===== config.mk =====
export PLATFORM = ihp-sg13g2
export DESIGN_NAME = trap_sequencer_flat
export DESIGN_NICKNAME = d
export VERILOG_FILES = /design/src/rtl/trap_sequencer_if.sv /design/src/rtl/trap_sequencer.sv /design/src/flat_wrapper.sv
export SDC_FILE = /design/constraint.sdc
export NUM_CORES = 1
export LEC_CHECK = 0
export BUFFER_PORTS_ARGS = -buffer_cell sg13g2_buf_2
export CELL_PAD_IN_SITES_DETAIL_PLACEMENT = 1
export CELL_PAD_IN_SITES_GLOBAL_PLACEMENT = 2
export CORE_MARGIN = 20
export CORE_UTILIZATION = 28
export CTS_BUF_LIST = sg13g2_buf_8
export CTS_CLUSTER_DIAMETER = 200
export DETAILED_ROUTE_END_ITERATION = 8
export GPL_ROUTABILITY_DRIVEN = 0
export PLACE_DENSITY = 0.86
export SETUP_SLACK_MARGIN = 0.3
export SLEW_MARGIN = 40
export SYNTH_ARGS = -nofsm -noshare
export SYNTH_HDL_FRONTEND = slang
export SYNTH_SLANG_ARGS = --single-unit

===== constraint.sdc =====
create_clock -name clk -period 3.35 [get_ports clk]
set_clock_uncertainty 0.15 [all_clocks]
set_input_delay 0.335 -clock clk [delete_from_list [all_inputs] [get_ports clk]]
set_output_delay 0.335 -clock clk [all_outputs]
set_load 0.02 [all_outputs]

===== src/rtl/trap_sequencer_if.sv =====
// ----------------------------------------------------------------------------
// trap_sequencer_if
// Purpose : Bundles the Execute-stage control, interrupt and CSR-file signals
//           that connect the trap sequencer to the rest of the pipeline.
// Modports:
//   master - the trap sequencer: receives interrupt/CSR/Execute status and
//            drives pc_sel, flush/kill/stall, trap_req, mepc_o, mcause_o,
//            mret_ack and in_trap.
//   slave  - the surrounding pipeline and CSR file: the opposite direction.
// ----------------------------------------------------------------------------
interface trap_sequencer_if #(
    parameter int XLEN = 32
);
    logic            irq_ext;
    logic            irq_timer;
    logic            mstatus_mie;
    logic            mie_meie;
    logic            mie_mtie;
    logic            valid_E;
    logic [XLEN-1:0] PC_E;
    logic            br_taken_E;
    logic            is_mret_E;
    logic            illegal_E;
    logic            ecall_E;
    logic [1:0]      pc_sel;
    logic            flush_D;
    logic            kill_E;
    logic            stall_F;
    logic            trap_req;
    logic [XLEN-1:0] mepc_o;
    logic [XLEN-1:0] mcause_o;
    logic            mret_ack;
    logic            in_trap;

    modport master (
        input  irq_ext, irq_timer, mstatus_mie, mie_meie, mie_mtie,
        input  valid_E, PC_E, br_taken_E, is_mret_E, illegal_E, ecall_E,
        output pc_sel, flush_D, kill_E, stall_F, trap_req,
        output mepc_o, mcause_o, mret_ack, in_trap
    );

    modport slave (
        output irq_ext, irq_timer, mstatus_mie, mie_meie, mie_mtie,
        output valid_E, PC_E, br_taken_E, is_mret_E, illegal_E, ecall_E,
        input  pc_sel, flush_D, kill_E, stall_F, trap_req,
        input  mepc_o, mcause_o, mret_ack, in_trap
    );
endinterface


===== src/rtl/trap_sequencer.sv =====
// ----------------------------------------------------------------------------
// trap_sequencer
// Purpose : PC-select control for the 3-stage pipeline. Steers fetch between
//           PC+4 (00), the ALU branch target (01) and the CSR epc/vector (10),
//           and sequences exceptions, interrupts and mret: kill Execute, flush
//           Decode, hand mepc/mcause to the CSR file, then redirect fetch.
// Ports   :
//   clk  - system clock, rising edge
//   rst  - asynchronous active-low reset
//   bus  - trap_sequencer_if.master (Execute status, interrupt lines, CSR
//          enables in; pc_sel, flush/kill/stall, trap_req, mepc_o, mcause_o,
//          mret_ack, in_trap out)
// ----------------------------------------------------------------------------
module trap_sequencer #(
    parameter int SYNC_STAGES = 2,
    parameter int XLEN        = 32
) (
    input logic              clk,
    input logic              rst,
    trap_sequencer_if.master bus
);
    typedef enum logic [1:0] {
        RUN      = 2'd0,
        SAVE     = 2'd1,
        REDIRECT = 2'd2
    } state_t;

    localparam logic [XLEN-1:0] CAUSE_ILLEGAL = XLEN'(2);
    localparam logic [XLEN-1:0] CAUSE_ECALL   = XLEN'(11);
    localparam logic [XLEN-1:0] CAUSE_EXT     = {1'b1, (XLEN-1)'(11)};
    localparam logic [XLEN-1:0] CAUSE_TIMER   = {1'b1, (XLEN-1)'(7)};

    state_t                 r_state;
    state_t                 w_state_nxt;
    logic [SYNC_STAGES-1:0] r_irq_sync;
    logic                   r_in_trap;
    logic                   r_trap_req;
    logic [XLEN-1:0]        r_mepc;
    logic [XLEN-1:0]        r_mcause;

    logic                   w_irq_ext_s;
    logic                   w_ext_p;
    logic                   w_tmr_p;
    logic                   w_exc;
    logic                   w_intr;
    logic                   w_take;
    logic                   w_mret;
    logic [XLEN-1:0]        w_cause;
    logic [1:0]             w_pc_sel;
    logic                   w_flush_D;
    logic                   w_kill_E;
    logic                   w_stall_F;
    logic                   w_mret_ack;

    assign w_irq_ext_s = r_irq_sync[SYNC_STAGES-1];
    assign w_ext_p     = w_irq_ext_s & bus.mie_meie & bus.mstatus_mie & ~r_in_trap;
    assign w_tmr_p     = bus.irq_timer & bus.mie_mtie & bus.mstatus_mie & ~r_in_trap;
    assign w_exc       = bus.valid_E & (bus.illegal_E | bus.ecall_E);
    // An mret cycle never takes an interrupt, so in_trap is already clear
    // before the next pending interrupt can be accepted.
    assign w_intr      = bus.valid_E & ~w_exc & ~bus.is_mret_E & (w_ext_p | w_tmr_p);
    assign w_take      = w_exc | w_intr;
    assign w_mret      = bus.valid_E & bus.is_mret_E & ~w_exc;

    // Cause priority: exception (illegal before ecall) > external > timer.
    always_comb begin
        w_cause = CAUSE_TIMER;
        if (w_exc) begin
            w_cause = bus.illegal_E ? CAUSE_ILLEGAL : CAUSE_ECALL;
        end else if (w_ext_p) begin
            w_cause = CAUSE_EXT;
        end
    end

    always_ff @(posedge clk or negedge rst) begin
        if (!rst) begin
            r_state    <= RUN;
            r_irq_sync <= '0;
            r_in_trap  <= 1'b0;
            r_trap_req <= 1'b0;
            r_mepc     <= '0;
            r_mcause   <= '0;
        end else begin
            r_state    <= w_state_nxt;
            r_irq_sync <= {r_irq_sync[SYNC_STAGES-2:0], bus.irq_ext};
            // trap_req is high exactly while the FSM sits in SAVE.
            r_trap_req <= (r_state == RUN) && w_take;
            if ((r_state == RUN) && w_take) begin
                r_mepc   <= bus.PC_E;
                r_mcause <= w_cause;
            end
            if (r_state == SAVE) begin
                r_in_trap <= 1'b1;
            end else if ((r_state == RUN) && w_mret) begin
                r_in_trap <= 1'b0;
            end
        end
    end

    always_comb begin
        w_state_nxt = r_state;
        w_pc_sel    = 2'b00;
        w_flush_D   = 1'b0;
        w_kill_E    = 1'b0;
        w_stall_F   = 1'b0;
        w_mret_ack  = 1'b0;
        // Outputs held quiet while reset is asserted, whatever Execute shows.
        if (rst) begin
            case (r_state)
                RUN: begin
                    if (w_take) begin
                        // Trap wins over any taken branch in the same cycle.
                        w_kill_E    = 1'b1;
                        w_flush_D   = 1'b1;
                        w_stall_F   = 1'b1;
                        w_state_nxt = SAVE;
                    end else if (w_mret) begin
                        w_pc_sel   = 2'b10;
                        w_flush_D  = 1'b1;
                        w_mret_ack = 1'b1;
                    end else begin
                        w_pc_sel  = {1'b0, bus.br_taken_E & bus.valid_E};
                        w_flush_D = bus.br_taken_E & bus.valid_E;
                    end
                end
                SAVE: begin
                    w_stall_F   = 1'b1;
                    w_flush_D   = 1'b1;
                    w_kill_E    = 1'b1;
                    w_state_nxt = REDIRECT;
                end
                REDIRECT: begin
                    // CSR file now presents mtvec on epc.
                    w_pc_sel    = 2'b10;
                    w_flush_D   = 1'b1;
                    w_kill_E    = 1'b1;
                    w_state_nxt = RUN;
                end
                default: begin
                    w_state_nxt = RUN;
                end
            endcase
        end
    end

    assign bus.pc_sel   = w_pc_sel;
    assign bus.flush_D  = w_flush_D;
    assign bus.kill_E   = w_kill_E;
    assign bus.stall_F  = w_stall_F;
    assign bus.mret_ack = w_mret_ack;
    assign bus.trap_req = r_trap_req;
    assign bus.mepc_o   = r_mepc;
    assign bus.mcause_o = r_mcause;
    assign bus.in_trap  = r_in_trap;
endmodule


===== src/flat_wrapper.sv =====
// flat-port wrapper written by rule: the top's interface ports become plain ports
module trap_sequencer_flat 
#(
    parameter int SYNC_STAGES = 2,
    parameter int XLEN        = 32
)
  (clk, rst, bus_irq_ext, bus_irq_timer, bus_mstatus_mie, bus_mie_meie, bus_mie_mtie, bus_valid_E, bus_PC_E, bus_br_taken_E, bus_is_mret_E, bus_illegal_E, bus_ecall_E, bus_pc_sel, bus_flush_D, bus_kill_E, bus_stall_F, bus_trap_req, bus_mepc_o, bus_mcause_o, bus_mret_ack, bus_in_trap);
  trap_sequencer_if #(.XLEN(XLEN)) bus_i ();
  input logic clk;
  input logic rst;
  input wire logic [$bits(bus_i.irq_ext)-1:0] bus_irq_ext;
  input wire logic [$bits(bus_i.irq_timer)-1:0] bus_irq_timer;
  input wire logic [$bits(bus_i.mstatus_mie)-1:0] bus_mstatus_mie;
  input wire logic [$bits(bus_i.mie_meie)-1:0] bus_mie_meie;
  input wire logic [$bits(bus_i.mie_mtie)-1:0] bus_mie_mtie;
  input wire logic [$bits(bus_i.valid_E)-1:0] bus_valid_E;
  input wire logic [$bits(bus_i.PC_E)-1:0] bus_PC_E;
  input wire logic [$bits(bus_i.br_taken_E)-1:0] bus_br_taken_E;
  input wire logic [$bits(bus_i.is_mret_E)-1:0] bus_is_mret_E;
  input wire logic [$bits(bus_i.illegal_E)-1:0] bus_illegal_E;
  input wire logic [$bits(bus_i.ecall_E)-1:0] bus_ecall_E;
  output wire logic [$bits(bus_i.pc_sel)-1:0] bus_pc_sel;
  output wire logic [$bits(bus_i.flush_D)-1:0] bus_flush_D;
  output wire logic [$bits(bus_i.kill_E)-1:0] bus_kill_E;
  output wire logic [$bits(bus_i.stall_F)-1:0] bus_stall_F;
  output wire logic [$bits(bus_i.trap_req)-1:0] bus_trap_req;
  output wire logic [$bits(bus_i.mepc_o)-1:0] bus_mepc_o;
  output wire logic [$bits(bus_i.mcause_o)-1:0] bus_mcause_o;
  output wire logic [$bits(bus_i.mret_ack)-1:0] bus_mret_ack;
  output wire logic [$bits(bus_i.in_trap)-1:0] bus_in_trap;
  assign bus_i.irq_ext = bus_irq_ext;
  assign bus_i.irq_timer = bus_irq_timer;
  assign bus_i.mstatus_mie = bus_mstatus_mie;
  assign bus_i.mie_meie = bus_mie_meie;
  assign bus_i.mie_mtie = bus_mie_mtie;
  assign bus_i.valid_E = bus_valid_E;
  assign bus_i.PC_E = bus_PC_E;
  assign bus_i.br_taken_E = bus_br_taken_E;
  assign bus_i.is_mret_E = bus_is_mret_E;
  assign bus_i.illegal_E = bus_illegal_E;
  assign bus_i.ecall_E = bus_ecall_E;
  assign bus_pc_sel = bus_i.pc_sel;
  assign bus_flush_D = bus_i.flush_D;
  assign bus_kill_E = bus_i.kill_E;
  assign bus_stall_F = bus_i.stall_F;
  assign bus_trap_req = bus_i.trap_req;
  assign bus_mepc_o = bus_i.mepc_o;
  assign bus_mcause_o = bus_i.mcause_o;
  assign bus_mret_ack = bus_i.mret_ack;
  assign bus_in_trap = bus_i.in_trap;
  trap_sequencer #(.SYNC_STAGES(SYNC_STAGES), .XLEN(XLEN)) u_core (.clk(clk), .rst(rst), .bus(bus_i));
endmodule

==> results of run 1 <==
[worst paths after layout]
kind / start / slack [ps] / to / depth (start not counted)
min in group asynchronous: rst / 260 / u_core.r_state[1] / 1
setup / recovery: bus_valid_E / 1650 / u_core.bus.mepc_o[16] / 8
setup reg to reg: u_core.bus.in_trap / 1670 / u_core.bus.mepc_o[16] / 7
hold reg to reg: u_core.r_irq_sync[0] / 40 / u_core.r_irq_sync[1] / 0
hold / removal: u_core.r_irq_sync[0] / 40 / u_core.r_irq_sync[1] / 0
max in group asynchronous: rst / 1800 / u_core.bus.mepc_o[6] / 5
[registers in the layout (all words and copies together) (netlist names)]
register	count
u_core.r_irq_sync	2
u_core.r_state	2
u_core.bus.mepc_o	32
u_core.bus.in_trap	1
u_core.bus.mcause_o	5
u_core.bus.trap_req	1
[cells in the mapped netlist, drive strengths merged]
master and instances:
a21o 1, mux2 35, buf 30, and2 2, o21ai 4, or4 1
inv 6, nand2b 3, nand2 3, and3 1, nor4 2, tielo 1
nor2b 2, dfrbpq 43, nor3 2, a21oi 3, a22oi 4, or2 2
nor2 5, nand3 2
[kinds of logic (layout without fill, tap and decap cells)]
kind of cell	Yosys count	after routing	synth area share (%)
other	1	27	0.212
buffers and inverters	36	118	8.91
muxes	35	35	18.9
AOI/OAI and AO/OA	12	12	3.50
and+or+nand+nor	25	25	6.95
DFF	43	43	61.6
[placed cells by master (no fill, tap or decap), types with 3 or more instances in the layout]
cell / n
a21oi_1: 3
a22oi_1: 4
buf_1: 10
buf_2: 88
buf_8: 9
dfrbpq_1: 43
inv_1: 10
mux2_1: 29
mux2_2: 6
nand2_1: 3
nand2b_1: 3
nor2_1: 5
o21ai_1: 4
tielo: 27
[metrics by stage]
step                      hold WS (ps)  total power, uW
after floorplan                   33.6             1260
after global placement            36.5             1440
after detailed placement          35.9             1450
after CTS                         37.6             1790
after global routing              42.1             1850
final                             38.6             1770
[cell type report]
type                    instances  area [um2]
fillers                       804        7180
flip-flops and latches         43        2110
clock inverters                 5        27.2
tie cells                      27         196
repair buffers                 98         871
clock buffers                   9         212
multi-input cells              72        1000
inverters                       6        38.1
[per-layer routing]
layer   routed length (um)  global-route usage (%)  vias to the layer above  share of wire, %
Metal5                   0                       0                        -                 0
Metal4                  46                       0                        0              0.56
Metal3                3200                    7.09                        2                39
Metal2                4910                    13.5                      561                60
Metal1                   -                       -                      716                 -
[worst max-delay path, cell delays in order]
cell and delay, ps:
buf_2 80, inv_1 70, nor4_2 170, o21ai_1 190
inv_4 100, buf_1 210, buf_1 240, mux2_1 200
[power by group through the flow]
stage	clock network [uW]	logic [uW]	registers, uW
3_5_place_dp	0	459	992
6_report	337	448	984
3_3_place_gp	0	451	990
2_1_floorplan	0	179	1080
4_1_cts	348	458	988
5_1_grt	368	484	1000
==> run summary, run 1 <==
startpoint class of the critical path -> input pin
root buffer cell -> buf_8
pins over their fanout limit -> 0
Hold Fails Final Rpt -> 0
Final Critical Period -> 1700 ps
Clock Pin Slew Worst Setup and Hold Paths -> 30 ps
# placed instances -> 246
H-tree levels -> 3
Peak Freq -> 589 MHz
largest area contributor in the netlist -> dfrbpq_1
Seq/Total Area, Yosys -> 61.6%
wire per inst -> 31.4 um
Die W -> 151 um
Power Dens Cells -> 397 mW/mm2
Setup Viol. Count Final -> 0
Clock Path Buffers -> 2
CP max FO -> 8
MaxCap Viol Count -> 0
fraction of layout cells with a size suffix above 1 -> 40.8%
DRC violations left -> 0
dpl hpwl -> 6880 um
Net Sw Frac -> 24.1%
Ys Warns -> 1
Worst slew margin -> 89.0%
num ports -> 116
number of DRC markers in iteration 0 -> 38
Starting Density -> 29.4%
vias in the first global route -> 1521
Arr. time, crit path -> 1600 ps
Post-CTS Resized -> 0
design area -> 0.00445 mm2
GRT overflow -> 0
crit end category -> register
Setup TNS -> 0 ps
Mapped Area -> 0.00342 mm2
final worst setup slack -> 1650 ps
area grow syn2layout -> 30.2%
WP data required -> 3250 ps
maximum vdd drop -> 3190 uV
via count -> 1279
Place WS -> 1440 ps
largest net degree at the start of global routing -> 9
initial antenna violation count -> 0
IO buf count -> 88
die height -> 151 um
tap cells -> 0
Setup Fix Bufs, Post-CTS -> 0
Final #Nets -> 301
Seq pwr share -> 55.6%
antenna-violating nets left -> 0
Comb power frac -> 25.3%
Inserted Clock Buffers -> 9
clock network fraction of total power -> 19.1%
post-synth top area share -> 61.6%
DRT Pass-1 Iters -> 4
Psw -> 427 uW
first-pass GRT wire length -> 11700 um
Total GRT Usage -> 4.96%
Worst-Skew Late Latency -> 170 ps
Netlist cell types -> 24
Synth Register Bits -> 43
post-route insts no fill -> 260
Clock Sinks -> 43
status -> complete, no violations
row count -> 28
Area contributors post-synth -> dfrbpq_1 (62%), mux2_1 (15%), buf_1 (5.7%)
Setup Crit Path Kind -> input pin to register
post-synthesis cell count -> 152
Cell Int Power -> 1340 uW
CTS tree -> built
hold_buf cts -> 0
Worst-Margin Slew -> 275 ps
RSZ-0062 raised after global routing -> false
ANT cells -> 0
Hold Crit Class -> register to register
CORE AREA -> 0.0116 mm2
DP Area -> 0.00421 mm2
period utilisation layout -> 50.7%
Slew Limit Fails -> 0
Leakage Power -> 0.455 uW
Post-Route WL -> 8160 um
post-layout util -> 38.3%
mean post-synth cell area -> 22.5 um2
Vias/cell -> 4.92
die area -> 0.0227 mm2
Power figures use the tool's default switching activity.
==> run 2, diff against run 1 <==
--- a/config.mk
+++ b/config.mk
@@ -9,7 +9,7 @@
 export CELL_PAD_IN_SITES_DETAIL_PLACEMENT = 1
 export CELL_PAD_IN_SITES_GLOBAL_PLACEMENT = 2
 export CORE_MARGIN = 20
-export CORE_UTILIZATION = 28
+export CORE_UTILIZATION = 27
 export CTS_BUF_LIST = sg13g2_buf_8
 export CTS_CLUSTER_DIAMETER = 200
 export DETAILED_ROUTE_END_ITERATION = 8
==> constraint.sdc (replaced) <==
create_clock -name clk -period 1.56 [get_ports clk]
set_clock_uncertainty 0.15 [all_clocks]
set_input_delay 0.156 -clock clk [delete_from_list [all_inputs] [get_ports clk]]
set_output_delay 0.156 -clock clk [all_outputs]
set_load 0.02 [all_outputs]
==> run 2 against run 1 <==
  * First-iteration DRC count increased by 2.6%
  * Sequential power grew 110%
  * Sequential share of layout area fell by 2.5 points
  * Wire length is 2.6% higher
==> run summary, run 2 (synthesis results as in run 1) <==
clock network fraction of total power -> 18.5%
CTS tree -> built
Vias/cell -> 4.88
fraction of layout cells with a size suffix above 1 -> 46.1%
Post-Route WL -> 8370 um
commonest cells after routing, fill and taps aside -> buf_2 (91), dfrbpq_1 (42), mux2_1 (29)
wire per inst -> 31.1 um
final worst setup slack -> 267 ps
WP data required -> 1460 ps
Final Critical Period -> 1290 ps
maximum vdd drop -> 8850 uV
number of DRC markers in iteration 0 -> 39
critical path launch point -> u_core.bus.in_trap
DRT Pass-1 Iters -> 3
Worst slew margin -> 91.3%
commonest non-fill, non-tap cell in the layout -> buf_2
uppermost layer routed -> Metal4
Seq pwr share -> 54.2%
RR Endpoint -> u_core.bus.mepc_o[23]
Inserted Clock Buffers -> 9
R2R setup slack -> 270 ps
status -> complete, no violations
period utilisation layout -> 82.9%
vias in the first global route -> 1531
initial antenna violation count -> 0
Setup Crit Path Kind -> register to register
Place WS -> 118 ps
crit end category -> register
R2R cell count -> 6
Worst-Margin Slew -> 218 ps
Power Dens Cells -> 827 mW/mm2
root buffer cell -> buf_8
Hold Crit Class -> input pin to register
Final #Nets -> 310
startpoint class of the critical path -> register
first-pass GRT wire length -> 12100 um
DP Area -> 0.00424 mm2
die height -> 153 um
row count -> 29
Setup Viol. Count Final -> 0
IO buf count -> 88
Slew Limit Fails -> 0
CP max FO -> 7
num ports -> 116
MaxCap Viol Count -> 0
max reg flops -> 32
Clock Path Buffers -> 2
Leakage Power -> 0.483 uW
antenna-violating nets left -> 0
ANT cells -> 0
DR WL Metal4 -> 10 um
area grow syn2layout -> 37.7%
Hold Fails Final Rpt -> 0
Net Sw Frac -> 24.1%
tap cells -> 0
die area -> 0.0233 mm2
Clock Sinks -> 43
design area -> 0.00471 mm2
Clock Pin Slew Worst Setup and Hold Paths -> 30 ps
Total GRT Usage -> 4.96%
Metal2 Wirelength -> 5320 um
Critical Path End -> u_core.bus.mepc_o[23]
Comb power frac -> 27.3%
H-tree levels -> 3
CORE AREA -> 0.0123 mm2
Peak Freq -> 773 MHz
Reg-to-Reg Start -> u_core.bus.in_trap
GRT overflow -> 0
Psw -> 941 uW
via count -> 1312
Setup TNS -> 0 ps
largest net degree at the start of global routing -> 9
Starting Density -> 27.8%
wire length on Metal3 -> 3040 um
Die W -> 153 um
RSZ-0062 raised after global routing -> true
dpl hpwl -> 7010 um
Worst-Skew Late Latency -> 170 ps
pins over their fanout limit -> 0
Arr. time, crit path -> 1190 ps
Cell Int Power -> 2960 uW
DRC violations left -> 0
==> run 2: through the flow <==
step / hold slack [ps] / cells / utilization, % / power (uW)
finish: 23.3 / 269 / 38.3 / 3900
global route: 9.38 / 269 / 38.3 / 4070
CTS: 11.8 / 269 / 38.2 / 3940
detailed placement: 38.7 / 249 / 34.5 / 3120
global placement: 34.9 / 249 / 34.5 / 3110
floorplan: 33.6 / 178 / - / 2700
==> run 2: how the worst min path moves through the flow <==
stage	start	end	slack, ps	cells after the start
after floorplan	u_core.r_irq_sync[0]	u_core.r_irq_sync[1]	30	0
after global placement	u_core.r_irq_sync[0]	u_core.r_irq_sync[1]	30	0
after detailed placement	u_core.r_irq_sync[0]	u_core.r_irq_sync[1]	40	0
after CTS	bus_PC_E[0]	u_core.bus.mepc_o[0]	10	2
after global routing	bus_PC_E[27]	u_core.bus.mepc_o[27]	9	2
final	bus_PC_E[11]	u_core.bus.mepc_o[11]	20	2
==> run 2: power by group through the flow <==
| stage | registers (uW) | logic, uW | clock network [uW] |
|---|---|---|---|
| floorplan | 2320 | 385 | 0 |
| detailed placement | 2130 | 996 | 0 |
| global route | 2150 | 1140 | 789 |
| finish | 2110 | 1060 | 720 |
| CTS | 2120 | 1080 | 745 |
| global placement | 2120 | 983 | 0 |
==> run 2: cell type report <==
cell class	count	area, um2
repair buffers	107	1090
tie cells	27	196
clock inverters	5	27.2
clock buffers	9	212
inverters	6	38.1
fillers	854	7600
flip-flops and latches	43	2110
multi-input cells	72	1040
==> run 2: what timing repair did <==
item,CTS,global route
hold endpoints to repair,1,0
gates resized for setup,24,3
pin swaps,4,5
setup buffers,5,0
hold buffers,1,0
setup endpoints to repair,37,43
==> run 2: routing by layer <==
| layer | vias to the layer above | track usage, % |
|---|---|---|
| Metal3 | 4 | 6.58 |
| Metal1 | 732 | - |
| Metal2 | 576 | 14.2 |
| Metal5 | - | 0 |
| Metal4 | 0 | 0 |
==> run 2: worst max-delay path, stage by stage (launching register included) <==
cell and delay (ps):
dfrbpq_2 180, nand2b_2 110, nor4_2 180, o21ai_1 160, inv_4 110, buf_8 110, mux2_2 170
==> run 3, diff against run 2 <==
--- a/config.mk
+++ b/config.mk
@@ -5,6 +5,7 @@
 export SDC_FILE = /design/constraint.sdc
 export NUM_CORES = 1
 export LEC_CHECK = 0
+export ABC_AREA = 1
 export BUFFER_PORTS_ARGS = -buffer_cell sg13g2_buf_2
 export CELL_PAD_IN_SITES_DETAIL_PLACEMENT = 1
 export CELL_PAD_IN_SITES_GLOBAL_PLACEMENT = 2
==> constraint.sdc (replaced) <==
create_clock -name clk -period 1.1 [get_ports clk]
set_clock_uncertainty 0.15 [all_clocks]
set_input_delay 0.11 -clock clk [delete_from_list [all_inputs] [get_ports clk]]
set_output_delay 0.11 -clock clk [all_outputs]
set_load 0.02 [all_outputs]
==> run 3 against run 2 <==
  * The run now ends with negative setup slack unresolved
  * Via count grew 48%
  * Power increased by 33%
  * Register-to-register slack got worse by 350 ps
  * Core utilization rose by 7.6 points
  * Wire length increased by 35%
  * Sequential cell count stayed put
  * Setup slack worse by 360 ps
  * Critical endpoint is now bus_kill_E
  * Largest power group unchanged
  * Highest routed layer unchanged
==> run summary, run 3 <==
post-synth top area share -> 52.7%
RR Endpoint -> u_core.bus.mepc_o[4]
RSZ-0062 raised after global routing -> true
status -> complete, but fails checks
Cell Int Power -> 3900 uW
Hold Fails Final Rpt -> 0
row count -> 31
post-layout util -> 45.9%
final worst setup slack -> -90.5 ps
Peak Freq -> 840 MHz
Total GRT Usage -> 5.77%
Power Dens Cells -> 795 mW/mm2
Seq pwr share -> 52.9%
largest area contributor in the netlist -> dfrbpq_1
Clock Sinks -> 43
Metal2 Wirelength -> 6600 um
number of DRC markers in iteration 0 -> 58
GRT overflow -> 0
area grow syn2layout -> 63.3%
via count -> 1942
Comb power frac -> 27.2%
Slew Limit Fails -> 0
Crit path max-delay family -> simple AND/OR/NAND/NOR gates
post-synthesis cell count -> 238
H-tree levels -> 3
pins over their fanout limit -> 0
commonest non-fill, non-tap cell in the layout -> buf_2
clock network fraction of total power -> 20.0%
CP max FO -> 3
initial antenna violation count -> 0
Clock Pin Slew Worst Setup and Hold Paths -> 30 ps
first-pass GRT wire length -> 16500 um
startpoint class of the critical path -> register
tap cells -> 0
crit-path max cell delay -> 190 ps
fraction of layout cells with a size suffix above 1 -> 56.6%
design area -> 0.00653 mm2
max reg flops -> 32
CORE AREA -> 0.0142 mm2
Vias/cell -> 4.71
Hold Crit Start -> u_core.r_irq_sync[0]
die height -> 162 um
MaxCap Viol Count -> 0
Critical Path End -> bus_kill_E
die area -> 0.0261 mm2
Net Sw Frac -> 24.8%
DRC violations left -> 0
failing checks -> negative setup slack
vias in the first global route -> 2243
Worst-Margin Slew -> 193 ps
WP data required -> 840 ps
num ports -> 116
Post-Route WL -> 11300 um
count of buffer and inverter cells on the critical path -> 3
Reg-to-Reg Start -> u_core.bus.in_trap
largest net degree at the start of global routing -> 9
Setup Viol. Count Final -> 39
Clock Path Buffers -> 2
commonest cells after routing, fill and taps aside -> buf_2 (95), nand2_2 (81), nand3_1 (39), dfrbpq_1 (39), dlygate4sd3_1 (33)
root buffer cell -> buf_8
CTS tree -> built
count leader, synth -> nand2_2
DRT Pass-1 Iters -> 4
Die W -> 162 um
antenna-violating nets left -> 0
Synth Register Bits -> 43
Final #Nets -> 451
Post-synth top flop -> dfrbpq_1
wire per inst -> 27.4 um
Setup Crit Path Kind -> register to output port
Hold Crit Class -> register to register
Power Total -> 5190 uW
ANT cells -> 0
dpl hpwl -> 8060 um
Netlist cell types -> 19
R2R cell count -> 12
R2R setup slack -> -80 ps
Psw -> 1290 uW
most used cell, CP -> nand2_2
period utilisation layout -> 108%
maximum vdd drop -> 6410 uV
Starting Density -> 28.1%
most frequent cells after synthesis -> nand2_2 (77), dfrbpq_1 (43), nand3_1 (39), buf_1 (30), nand2_1 (8)
Final Critical Period -> 1190 ps
DP Area -> 0.00504 mm2
CP Depth -> 8
Area contributors post-synth -> dfrbpq_1 (53%), nand2_2 (21%), nand3_1 (8.8%)
Inserted Clock Buffers -> 9
mean post-synth cell area -> 16.8 um2
CP Cell Sequence -> inv_4 > nand2_2 > nor2_2 > nand2_2 > nand3_1 > buf_4 > nor2b_2 > buf_8
Worst slew margin -> 92.3%
Setup TNS -> -2100 ps
Slowest-stage cell, CP -> dfrbpq_2
DR WL Metal4 -> 17 um
Worst-Skew Late Latency -> 170 ps
Arr. time, crit path -> 930 ps
Ys Warns -> 1
Mapped Area -> 0.00400 mm2
critical path launch point -> u_core.bus.in_trap
wire length on Metal3 -> 4660 um
Leakage Power -> 0.512 uW
IO buf count -> 88
crit end category -> output port
Seq/Total Area, Yosys -> 52.7%
==> run 3: changes by cell type in the layout (fill, tap and decap cells not counted), moves of 6 or more <==
cell and delta:
mux2_1 -29, buf_8 +7, nand2_2 +81, dlygate4sd3_1 +32, buf_1 +8, nand3_1 +37, mux2_2 -6, buf_16 +11
==> run 3: area by class of cell <==
| cell class | instances | area (um2) |
|---|---|---|
| Clock buffer | 9 | 212 |
| Tie cell | 27 | 196 |
| Clock inverter | 7 | 38.1 |
| Multi-Input combinational cell | 146 | 1500 |
| Timing Repair Buffer | 171 | 2400 |
| Inverter | 9 | 76.2 |
| Sequential cell | 43 | 2110 |
| Fill cell | 957 | 7700 |
==> run 3: worst min path at each step <==
| stage | end | slack [ps] | cells after the start |
|---|---|---|---|
| 4_1_cts | u_core.r_irq_sync[1] | 50 | 0 |
| 5_1_grt | u_core.r_irq_sync[1] | 50 | 0 |
| 6_report | u_core.r_irq_sync[1] | 40 | 0 |
| 3_3_place_gp | u_core.r_irq_sync[1] | 40 | 0 |
| 2_1_floorplan | u_core.r_irq_sync[0] | -8 | 0 |
| 3_5_place_dp | u_core.r_irq_sync[1] | 40 | 0 |
==> run 3: layer usage <==
| metal | share of wire, % | track usage (%) | vias to the layer above |
|---|---|---|---|
| Metal1 | - | - | 1078 |
| Metal2 | 59 | 15.0 | 860 |
| Metal3 | 41 | 8.86 | 4 |
| Metal4 | 0.15 | 0 | 0 |
| Metal5 | 0 | 0 | - |
==> run 3: kinds of logic (layout without fill, tap and decap cells) <==
family          Yosys count  after routing  share of synthesized area, %
compound gates            6              6                          1.63
buf+inv                  48            196                          10.8
flops                    43             43                          52.7
other cells               1             27                         0.181
simple gates            140            140                          34.8
==> run 3: through the flow <==
stage / cells / hold slack [ps] / setup WS (ps)
floorplan: 264 / -7.77 / 5.75
global placement: 346 / 35.9 / 43.3
detailed placement: 346 / 37.4 / 9.36
CTS: 405 / 45.7 / -80.3
global route: 412 / 52.5 / -152
finish: 412 / 43.7 / -90.5
==> run 3: repair_timing <==
action / in CTS / in global routing
hold endpoints to repair: 33 / 0
resized for setup: 36 / 22
setup buffers: 10 / 7
hold buffers: 33 / 0
endpoints found under the setup margin: 46 / 49
pin swaps: 19 / 9
==> run 3: power groups by stage <==
| stage | clock network [uW] | logic [uW] | registers, uW |
|---|---|---|---|
| after detailed placement | 0 | 1140 | 2750 |
| after floorplan | 0 | 455 | 2930 |
| after global routing | 1130 | 1520 | 2770 |
| final | 1040 | 1410 | 2750 |
| after CTS | 1060 | 1340 | 2740 |
| after global placement | 0 | 1120 | 2740 |
